### config.mk
export PLATFORM = ihp-sg13g2
export DESIGN_NAME = fir_decimator
export DESIGN_NICKNAME = d
export VERILOG_FILES = /design/src/rtl/fir_decimator.sv
export SDC_FILE = /design/constraint.sdc
export NUM_CORES = 1
export LEC_CHECK = 0
export BUFFER_PORTS_ARGS = -buffer_cell sg13g2_buf_4
export CORE_UTILIZATION = 25
export CTS_CLUSTER_SIZE = 5
export DETAILED_ROUTE_END_ITERATION = 6
export SYNTH_ARGS = -nofsm -noshare
export SYNTH_HDL_FRONTEND = slang
export SYNTH_SLANG_ARGS = --single-unit
### constraint.sdc
create_clock -name clock -period 1.05 [get_ports clock]
set_input_delay 0.1575 -clock clock [delete_from_list [all_inputs] [get_ports clock]]
set_output_delay 0.1575 -clock clock [all_outputs]
set_load 0.005 [all_outputs]
### src/rtl/fir_decimator.sv
// fir_decimator: sums every DECIM qualified filter samples into one ACC_W-bit
// result and queues results in a DEPTH-entry FIFO drained over valid/ready.
// A result that finds the FIFO full is dropped and latches the sticky overflow.
// Optional build macro: FIR_DEC_SAT_EN -- accumulator saturates at 2^ACC_W-1
// instead of wrapping modulo 2^ACC_W.
module fir_decimator #(
  parameter int unsigned IN_W  = 4,
  parameter int unsigned DECIM = 4,
  parameter int unsigned ACC_W = 6,
  parameter int unsigned DEPTH = 4
) (
  input  logic                       clock,
  input  logic                       reset,
  input  logic                       in_en,
  input  logic [IN_W-1:0]            in_data,
  output logic                       out_valid,
  input  logic                       out_ready,
  output logic [ACC_W-1:0]           out_data,
  output logic [$clog2(DEPTH):0]     fifo_count,
  output logic                       overflow,
  input  logic                       clr_ovf
);

  localparam int unsigned PH_W  = $clog2(DECIM);
  localparam int unsigned PTR_W = $clog2(DEPTH);
  localparam int unsigned CNT_W = PTR_W + 1;

  logic [PH_W-1:0]  ph;
  logic [ACC_W-1:0] acc;
  logic [ACC_W-1:0] sum;
  logic [ACC_W-1:0] mem [DEPTH];
  logic [PTR_W-1:0] rd_ptr, wr_ptr, rd_nxt;
  logic [ACC_W-1:0] head_nxt;
  logic             blk_done, pop, push_ok, push_rej;

`ifdef FIR_DEC_SAT_EN
  // One extra bit catches the carry; any carry means the sum is clamped.
  logic [ACC_W:0] sum_ext;
  assign sum_ext = {1'b0, acc} + (ACC_W+1)'(in_data);
  assign sum     = sum_ext[ACC_W] ? '1 : sum_ext[ACC_W-1:0];
`else
  assign sum = acc + ACC_W'(in_data);
`endif

  assign blk_done  = in_en && (ph == PH_W'(DECIM - 1));
  assign out_valid = (fifo_count != '0);
  assign pop       = out_valid && out_ready;
  // A full FIFO still takes the result if the head leaves this same cycle.
  assign push_ok   = blk_done && ((fifo_count < CNT_W'(DEPTH)) || pop);
  assign push_rej  = blk_done && !push_ok;
  assign rd_nxt    = rd_ptr + 1'b1;

  // Phase/accumulator: gaps in in_en hold state; block completion clears both.
  always_ff @(posedge clock or negedge reset) begin
    if (!reset) begin
      ph  <= '0;
      acc <= '0;
    end else if (in_en) begin
      if (blk_done) begin
        ph  <= '0;
        acc <= '0;
      end else begin
        ph  <= ph + 1'b1;
        acc <= sum;
      end
    end
  end

  // FIFO storage; contents are meaningless outside fifo_count, so no reset.
  always_ff @(posedge clock) begin
    if (push_ok) mem[wr_ptr] <= sum;
  end

  // Next registered head: the entry behind a popped head, a result landing
  // in an empty (or emptying) FIFO, or zero when nothing is left.
  always_comb begin
    head_nxt = out_data;
    if (pop) begin
      if (fifo_count > CNT_W'(1)) head_nxt = mem[rd_nxt];
      else if (push_ok)           head_nxt = sum;
      else                        head_nxt = '0;
    end else if (!out_valid && push_ok) begin
      head_nxt = sum;
    end
  end

  // Pointers, occupancy, registered head and sticky overflow (set beats clear).
  always_ff @(posedge clock or negedge reset) begin
    if (!reset) begin
      rd_ptr     <= '0;
      wr_ptr     <= '0;
      fifo_count <= '0;
      out_data   <= '0;
      overflow   <= 1'b0;
    end else begin
      if (push_ok) wr_ptr <= wr_ptr + 1'b1;
      if (pop)     rd_ptr <= rd_nxt;
      case ({push_ok, pop})
        2'b10:   fifo_count <= fifo_count + 1'b1;
        2'b01:   fifo_count <= fifo_count - 1'b1;
        default: fifo_count <= fifo_count;
      endcase
      out_data <= head_nxt;
      if (push_rej)     overflow <= 1'b1;
      else if (clr_ovf) overflow <= 1'b0;
    end
  end

endmodule

==> reports/qor.txt, run 1 <==
setup ws final - -0.0867 ns
first-pass GRT wire length - 12.4 mm
Skew-Pair Late Insertion Delay - 0.23 ns
DR vias/cell - 5.61
total CTS buffers - 9
DP Wirelength - 5.82 mm
WS Path Type - register to register
Overflow after GRT - 0
max-fanout violation count - 0
Reg area - 2260 um2
post-synthesis simple-gate area fraction - 17.4%
final hold viol count - 0
Tap Cells - 0
Worst VDD drop - 11100 uV
Layout area overhead - 28.7%
Avg Synthesized Cell Area - 18.1 um2
type of the most critical hold path - input port to register
dpl ws - -0.120 ns
CTS max path bufs - 2
cell taking the most area after synthesis - dfrbpq_1
largest family of logic cells by synthesized area - simple AND/OR/NAND/NOR gates
Max Cap Viol - 0
Site Rows - 34
max-slew violations - 0
highest metal used - Metal4
Slew HR - 90.3%
failing checks - setup timing
NumNets Final - 353
Yosys top cell area share - 53.2%
worst endpoint required time - 1.15 ns
vias - 1931
mux contribution to synthesized area - 7.97%
GRT Overall Usage - 4.10%
Root Buffer - buf_4
Main synth FF type - dfrbpq_1
RSZ-0062 raised after global routing - true
Metal3 routed WL - 3.48 mm
Clock Pin Slew Worst Setup and Hold Paths - 0.05 ns
post-synthesis cell area - 4240 um2
Synth warnings - 1
Synth Instances - 234
Initial Util - 25.4%
WL Metal2 - 4.20 mm
FMAX - 0.880 GHz
compound-cell area share of the yosys netlist - 12.7%
initial antenna violation count - 0
aggregate routed wire length - 7.83 mm
CP Data Arrival Time - 1.24 ns
TritonCTS clock tree - built
IO Count - 20
Seq cells post-synth - 46
Critical Path Source Type - register
# H-tree levels - 3
pin count of the biggest net entering global routing - 9
DR WL/cell - 22.8 um
PD cells - 1270 nW/um2
Setup crit end kind - register
die width - 165 um
Sink Count - 46
# diodes - 0
Starting DRT DRC Count - 121
first-pass iteration count of the detailed router - 4
area of the multi-input gates - 1900 um2
sequential share of the synthesized area - 53.2%
Layout Utilization - 32.7%
Final Setup Violations - 18
Slew @ Worst Pin - 0.243 ns
# fillers - 1097
ranking of synthesized cells by area - dfrbpq_1 53%, o21ai_1 6.6%, mux4_1 5.4%
crit-path max FO - 5
period utilisation layout - 108%
Leak Pwr - 0.730 uW
port bufs - 19
CORE AREA - 16700 um2
xor and xnor fraction of the mapped netlist area - 4.80%
Synth cell types - 31
Tmin final - 1.14 ns
hold slack - 0.124 ns
commonest cells in the netlist - 46 x dfrbpq_1, 31 x o21ai_1, 29 x nand2_1
WL Metal4 - 147 um
vias in the first global route - 1985
Die Span Y - 165 um
outcome - complete, but fails checks
skew final - 0.00772 ns
Detail Route Antenna Nets - 0
die area - 27300 um2
share of cells above drive strength 1 - 21.5%
most frequent cell after synthesis - dfrbpq_1
Post-route DRC - 0
Placer Congestion - 0.467
## cells by family after synthesis
kind of cell | Yosys count
xor+xnor | 14
compound gates | 56
flops | 46
other cells | 1
simple gates | 86
mux | 12
buf+inv | 19
## cell type report
| cell class | count | area share (%) |
|---|---|---|
| sequential | 46 | 41.5 |
| multi-input combinational | 168 | 34.8 |
| timing repair buffer | 89 | 17.3 |
| tie | 24 | 3.19 |
| clock buffer | 9 | 2.40 |
| inverter | 6 | 0.599 |
| clock inverter | 2 | 0.200 |
## power breakdown
part | switching [uW] | internal (uW) | total (uW)
Sequential | 344 | 3440 | 3780
Clock | 383 | 321 | 704
Combinational | 1120 | 1330 | 2450
Total | 1850 | 5090 | 6940
## state kept, by name (all words and copies together), names as in the netlist
name        count
rd_ptr          2
mem            24
fifo_count      3
out_data        6
overflow        1
acc             6
ph              2
wr_ptr          2
## stage by stage
| stage | total power (uW) | setup TNS [ns] | area (um2) | instances |
|---|---|---|---|---|
| floorplan | 5150 | -0.0142 | 4420 | 257 |
| global placement | 6030 | -1.76 | 5120 | 324 |
| detailed placement | 6080 | -2.02 | 5120 | 324 |
| CTS | 6910 | -1.01 | 5350 | 339 |
| global route | 7370 | -3.47 | 5450 | 344 |
| finish | 6940 | -0.908 | 5450 | 344 |
## worst max-delay path: stages (launching register included)
cell and delay, ns:
dfrbpq_1 0.19, a22oi_1 0.15, nor4_1 0.10, nor4_2 0.17, nand3b_1 0.18, buf_4 0.13, o21ai_1 0.08
## final timing paths
kind | startpoint | end | slack, ns | depth (start not counted)
worst max-delay path | acc[0]$_DFFE_PN0P_ | mem[3][4]$_DFFE_PP_ | -0.09 | 6
worst min-delay path | out_ready | fifo_count[0]$_DFFE_PN0P_ | 0.12 | 2
worst max register to register | acc[0]$_DFFE_PN0P_ | mem[3][4]$_DFFE_PP_ | -0.09 | 6
worst min register to register | mem[3][5]$_DFFE_PP_ | mem[3][5]$_DFFE_PP_ | 0.29 | 2
max in group asynchronous | reset | rd_ptr[1]$_DFFE_PN0P_ | 0.68 | 2
min in group asynchronous | reset | acc[1]$_DFFE_PN0P_ | 0.15 | 1
## cells in the final DEF (no fill, tap or decap), types with 9 or more instances in the layout
cell / netlist / final
nand2_1: 29 / 22
dfrbpq_1: 46 / 42
tiehi: 1 / 24
a21oi_1: 14 / 11
nor2_1: 17 / 13
nand2b_1: 9 / 9
buf_2: 2 / 9
nand3_1: 9 / 9
o21ai_1: 31 / 31
buf_1: 7 / 51
buf_4: 4 / 30
## routing by layer
metal	vias to the layer above	global-route usage (%)
Metal5	-	0
Metal3	22	6.84
Metal4	0	0
Metal1	1052	-
Metal2	857	9.88
## repair_timing
| action | in CTS | in global routing |
|---|---|---|
| endpoints found under the setup margin | 26 | 37 |
| gates resized for setup | 13 | 17 |
| pin swaps | 16 | 19 |
| hold buffers | 0 | 0 |
| setup buffers | 4 | 6 |
Note: power is estimated with default switching activity, not from simulation.
==> run 2: changes to the inputs <==
CTS_CLUSTER_SIZE = 7   (was 5)
SKIP_LAST_GASP = 1   (was not set)
==> run 2 against run 1 <==
  * The run still ends with setup timing unresolved
  * Sequential power is essentially flat
  * Setup slack gained 0.0030 ns
  * Total power is essentially flat
  * Combinational power is essentially flat
  * Wire length shrank 0.26%
  * Critical path depth is the same
  * Clock power is essentially flat
  * Clock skew is essentially flat
  * Clock-buffer cell count is the same
  * Fmax grew 0.26%
  * Core utilization is essentially flat
  * Design area is essentially flat
  * Critical endpoint unchanged
  * Largest cell class unchanged
==> reports/qor.txt, run 2 (synthesis results as in run 1) <==
type of the most critical hold path - input port to register (unchanged)
Detail Route Antenna Nets - 0 (unchanged)
setup ws final - -0.0837 ns (was -0.0867 ns)
DP Wirelength - 5.82 mm (unchanged)
DR vias/cell - 5.63 (was 5.61)
PD cells - 1270 nW/um2 (about the same)
max reg flops - 24 (unchanged)
placed cell count - 324 (unchanged)
initial antenna violation count - 0 (unchanged)
Clock Pin Slew Worst Setup and Hold Paths - 0.05 ns (about the same)
FMAX - 0.882 GHz (was 0.880 GHz)
GRT Overall Usage - 4.09% (was 4.10%)
CTS max path bufs - 2 (unchanged)
max-slew violations - 0 (unchanged)
max-fanout violation count - 0 (unchanged)
cell family with most CP delay - simple AND/OR/NAND/NOR gates (unchanged)
leading cell types in the layout, fill and taps excluded - 51 x buf_1, 42 x dfrbpq_1, 31 x o21ai_1 (unchanged)
CP cell instances - a22oi_1 > nor4_1 > nor4_2 > nand3b_1 > buf_4 > o21ai_1 (unchanged)
Top Registers - mem: 24 flops, acc: 6 flops, out_data: 6 flops (unchanged)
Sink Count - 46 (unchanged)
pin count of the biggest net entering global routing - 9 (unchanged)
hold_buf cts - 0 (unchanged)
Biggest register - mem (unchanged)
worst endpoint required time - 1.15 ns (about the same)
outcome - complete, but fails checks (unchanged)
Initial Util - 25.4% (unchanged)
vias - 1935 (was 1931)
total CTS buffers - 9 (unchanged)
# H-tree levels - 3 (unchanged)
final hold viol count - 0 (unchanged)
share of cells above drive strength 1 - 21.2% (was 21.5%)
Slowest-stage cell, CP - dfrbpq_1 (unchanged)
first-pass GRT wire length - 12.4 mm (about the same)
Tmin final - 1.13 ns (was 1.14 ns)
Tap Cells - 0 (unchanged)
Site Rows - 34 (unchanged)
period utilisation layout - 108% (about the same)
commonest non-fill, non-tap cell in the layout - buf_1 (unchanged)
aggregate routed wire length - 7.81 mm (was 7.83 mm)
Critical Path Source Type - register (unchanged)
crit-path max FO - 5 (unchanged)
Slew @ Worst Pin - 0.243 ns (unchanged)
DR WL/cell - 22.7 um (was 22.8 um)
Finished Cell Area - 5450 um2 (about the same)
first-pass iteration count of the detailed router - 4 (unchanged)
Final Setup Violations - 17 (was 18)
Placer Congestion - 0.467 (unchanged)
RSZ-0062 raised after global routing - true (unchanged)
failing checks - setup timing (unchanged)
# diodes - 0 (unchanged)
Die Span Y - 165 um (unchanged)
skew final - 0.00774 ns (was 0.00772 ns)
port bufs - 19 (unchanged)
Starting DRT DRC Count - 121 (unchanged)
vias in the first global route - 1984 (was 1985)
Root Buffer - buf_4 (unchanged)
Worst VDD drop - 11100 uV (about the same)
Post-Layout Cell Count - 344 (unchanged)
Setup TNS - -0.883 ns (was -0.908 ns)
IO Count - 20 (unchanged)
NumNets Final - 353 (unchanged)
TritonCTS clock tree - built (unchanged)
CP Data Arrival Time - 1.23 ns (was 1.24 ns)
Setup crit end kind - register (unchanged)
Leak Pwr - 0.730 uW (about the same)
Slew HR - 90.3% (unchanged)
DP Area - 5120 um2 (unchanged)
CP peak stage delay - 0.19 ns (about the same)
die width - 165 um (unchanged)
WP buf/inv - 1 (unchanged)
Layout area overhead - 28.6% (was 28.7%)
CORE AREA - 16700 um2 (unchanged)
die area - 27300 um2 (unchanged)
Max Cap Viol - 0 (unchanged)
Skew-Pair Late Insertion Delay - 0.23 ns (about the same)
Overflow after GRT - 0 (unchanged)
WS Path Type - register to register (unchanged)
Post-route DRC - 0 (unchanged)
[run 2: what timing repair did]
item,in CTS,in global routing
endpoints found under the setup margin,26,37
setup buffers,4,6
gates resized for setup,12,17
pin swaps,16,19
[run 2: final timing paths]
path,startpoint,to,slack (ns),cells past startpoint
hold reg to reg,mem[3][5]$_DFFE_PP_,mem[3][5]$_DFFE_PP_,0.29,2
max in group asynchronous,reset,rd_ptr[1]$_DFFE_PN0P_,0.68,2
hold / removal,out_ready,fifo_count[0]$_DFFE_PN0P_,0.12,2
min in group asynchronous,reset,acc[1]$_DFFE_PN0P_,0.15,1
setup / recovery,acc[0]$_DFFE_PN0P_,mem[3][4]$_DFFE_PP_,-0.08,6
setup reg to reg,acc[0]$_DFFE_PN0P_,mem[3][4]$_DFFE_PP_,-0.08,6
[run 2: routing by layer]
layer   routed length, um  vias to the layer above  GRT usage (%)
Metal4                169                        0              0
Metal5                  0                        -              0
Metal1                  -                     1052              -
Metal2               4170                      858           9.81
Metal3               3470                       25           6.85
[run 2: through the flow]
stage / utilization [%] / worst slack [ns] / total power, uW / hold WS, ns
floorplan: - / -0.00844 / 5150 / 0.255
CTS: 32.1 / -0.0928 / 6910 / 0.106
global route: 32.7 / -0.172 / 7360 / 0.105
finish: 32.7 / -0.0837 / 6930 / 0.123
detailed placement: 30.7 / -0.120 / 6080 / 0.279
global placement: 30.7 / -0.106 / 6030 / 0.273
[run 2: layout make-up]
type                    instances  area, um2
inverters                       6       32.7
multi-input cells             168       1890
clock inverters                 2       10.9
tie cells                      24        174
flip-flops and latches         46       2260
fillers                      1098      11200
repair buffers                 89        945
clock buffers                   9        131
[run 2: report_power, final]
part	switching, uW	internal (uW)
sequential	343	3440
combinational	1120	1330
clock	382	321
total	1840	5090
[run 2: worst reg2reg max path, stage delays in order (launching register included)]
cell and delay (ns):
dfrbpq_1 0.19, a22oi_1 0.15, nor4_1 0.10, nor4_2 0.17, nand3b_1 0.18, buf_4 0.13
o21ai_1 0.09
==> run 3: changes to the inputs <==
SLEW_MARGIN = 30   (was not set)
clock period = 1.38 ns   (was 1.05 ns; I/O delays follow)
==> run 3 against run 2 <==
  * Sequential share of layout area rose by 4.5 points
  * First-iteration DRC count fell by 17%
  * The run now ends clean
  * Register-to-register slack improved by 0.17 ns
  * Clock power fell by 24%
  * Critical path type unchanged
  * Core utilization fell by 3.3 points
  * Clock skew fell by 0.0016 ns
  * Sequential power fell by 22%
  * Global-route usage fell by 0.24 points
  * Die area did not move
  * Critical path depth did not move
==> reports/qor.txt, run 3 (synthesis results as in run 1) <==
outcome - finished, final reports clean (was complete, but fails checks)
port bufs - 19 (unchanged)
max reg flops - 24 (unchanged)
Max Cap Viol - 0 (unchanged)
commonest non-fill, non-tap cell in the layout - dfrbpq_1 (was buf_1)
Starting DRT DRC Count - 101 (was 121)
die width - 165 um (unchanged)
Overflow after GRT - 0 (unchanged)
Reg area - 2250 um2 (was 2260 um2)
DR vias/cell - 6.04 (was 5.63)
Setup crit end kind - register (unchanged)
PD cells - 1000 nW/um2 (was 1270 nW/um2)
Top Registers - mem: 24 flops, acc: 6 flops, out_data: 6 flops (unchanged)
WS Path Type - register to register (unchanged)
r2r startpoint - acc[0]$_DFFE_PN0P_ (unchanged)
Root Buffer - buf_4 (unchanged)
GRT Overall Usage - 3.85% (was 4.09%)
WHS Endpoint - fifo_count[0]$_DFFE_PN0P_ (unchanged)
Sink Count - 46 (unchanged)
Slew HR - 88.3% (was 90.3%)
switching power total - 1310 uW (was 1840 uW)
RSZ-0062 raised after global routing - false (was true)
Final Setup Violations - 0 (was 17)
pin count of the biggest net entering global routing - 9 (unchanged)
Slew @ Worst Pin - 0.293 ns (was 0.243 ns)
placed cell count - 286 (was 324)
hold path cells - 2 (unchanged)
Leak Pwr - 0.755 uW (was 0.730 uW)
period utilisation layout - 93.8% (was 108%)
share of cells above drive strength 1 - 12.0% (was 21.2%)
max-fanout violation count - 0 (unchanged)
CORE AREA - 16700 um2 (unchanged)
initial antenna violation count - 0 (unchanged)
hold slack - 0.151 ns (was 0.123 ns)
Placer Congestion - 0.463 (was 0.467)
Tmin final - 1.29 ns (was 1.13 ns)
first-pass iteration count of the detailed router - 4 (unchanged)
TritonCTS clock tree - built (unchanged)
source of the worst hold timing path - out_ready (unchanged)
DP Wirelength - 5.64 mm (was 5.82 mm)
FMAX - 0.773 GHz (was 0.882 GHz)
CP Data Arrival Time - 1.40 ns (was 1.23 ns)
Skew-Pair Late Insertion Delay - 0.24 ns (was 0.23 ns)
Clock Pin Slew Worst Setup and Hold Paths - 0.05 ns (about the same)
Site Rows - 34 (unchanged)
Switching Share - 26.7% (was 26.6%)
Initial Util - 25.4% (unchanged)
vias in the first global route - 1797 (was 1984)
Reg2Reg Depth - 6 (unchanged)
worst r2r dst - out_data[4]$_DFFE_PN0P_ (was mem[3][4]$_DFFE_PP_)
Detail Route Antenna Nets - 0 (unchanged)
aggregate routed wire length - 7.34 mm (was 7.81 mm)
final hold viol count - 0 (unchanged)
dpl ws - 0.0113 ns (was -0.120 ns)
Reg power frac - 59.5% (was 54.5%)
Post-route DRC - 0 (unchanged)
type of the most critical hold path - input port to register (unchanged)
Post-Layout Cell Count - 299 (was 344)
Comb power frac - 29.6% (was 35.3%)
die area - 27300 um2 (unchanged)
DR WL/cell - 24.5 um (was 22.7 um)
Layout area overhead - 15.6% (was 28.6%)
CTS max path bufs - 2 (unchanged)
max-slew violations - 0 (unchanged)
# fillers - 1118 (was 1098)
R2R Setup Slk - 0.09 ns (was -0.08 ns)
Worst VDD drop - 12600 uV (was 11100 uV)
# H-tree levels - 3 (unchanged)
Biggest register - mem (unchanged)
area of the multi-input gates - 1820 um2 (was 1890 um2)
worst endpoint required time - 1.48 ns (was 1.15 ns)
P_int - 3610 uW (was 5090 uW)
first-pass GRT wire length - 11.6 mm (was 12.4 mm)
crit-path max FO - 5 (unchanged)
CTS resizes - 0 (was 12)
NumNets Final - 308 (was 353)
Die Span Y - 165 um (unchanged)
Critical Path Source Type - register (unchanged)
total CTS buffers - 9 (unchanged)
crit path launch - acc[0]$_DFFE_PN0P_ (unchanged)
Tap Cells - 0 (unchanged)
skew final - 0.00615 ns (was 0.00774 ns)
# diodes - 0 (unchanged)
hold_buf cts - 0 (unchanged)
clock power share - 10.9% (was 10.1%)
Setup TNS - 0 ns (was -0.883 ns)
vias - 1805 (was 1935)
setup ws final - 0.0855 ns (was -0.0837 ns)
IO Count - 20 (unchanged)
leading cell types in the layout, fill and taps excluded - 46 x dfrbpq_1, 31 x o21ai_1, 31 x buf_4 (was 51 x buf_1, 42 x dfrbpq_1, 31 x o21ai_1)
==> run 3: metal layers <==
layer	part of all wire, %	track usage, %	routed length (um)	vias up
Metal1	-	-	-	963
Metal2	53	9.63	3910	803
Metal3	44	6.05	3210	39
Metal4	2.9	0.102	212	0
Metal5	0	0	0	-
==> run 3: worst max path at each step <==
| stage | endpoint | depth (start not counted) |
|---|---|---|
| 6_report | out_data[4]$_DFFE_PN0P_ | 6 |
| 5_1_grt | mem[1][5]$_DFFE_PP_ | 6 |
| 4_1_cts | mem[3][3]$_DFFE_PP_ | 5 |
| 3_5_place_dp | mem[3][3]$_DFFE_PP_ | 6 |
| 3_3_place_gp | mem[1][5]$_DFFE_PP_ | 7 |
| 2_1_floorplan | mem[1][2]$_DFFE_PP_ | 6 |
==> run 3: power groups by stage <==
| stage | logic (uW) | clock network, uW | registers (uW) |
|---|---|---|---|
| 2_1_floorplan | 1100 | 0 | 2810 |
| 3_5_place_dp | 1440 | 0 | 2960 |
| 3_3_place_gp | 1420 | 0 | 2950 |
| 6_report | 1460 | 536 | 2930 |
| 4_1_cts | 1460 | 553 | 2940 |
| 5_1_grt | 1620 | 605 | 2990 |
==> run 3: layout make-up <==
class | instances | area share [%]
tie cells | 24 | 3.56
clock inverters | 2 | 0.222
flip-flops and latches | 46 | 46.0
multi-input cells | 168 | 37.1
inverters | 6 | 0.667
clock buffers | 9 | 2.67
repair buffers | 44 | 9.78
==> run 3: metrics by stage <==
step / instance area [um2] / util (%) / total power [uW]
6_report: 4900 / 29.4 / 4920
5_1_grt: 4900 / 29.4 / 5210
4_1_cts: 4880 / 29.3 / 4950
3_5_place_dp: 4730 / 28.4 / 4400
3_3_place_gp: 4730 / 28.4 / 4370
2_1_floorplan: 4400 / - / 3910
==> run 3: critical path: stages, from the launching register on <==
cell	delay, ns
dfrbpq_1	0.23
a22oi_1	0.18
nor4_1	0.11
nor4_2	0.16
nand3b_1	0.19
buf_1	0.17
o21ai_1	0.12
==> run 3: what timing repair did <==
item | CTS | global route
setup buffers | 0 | 2
endpoints found under the setup margin | 0 | 3
endpoints found under the hold margin | 0 | 0
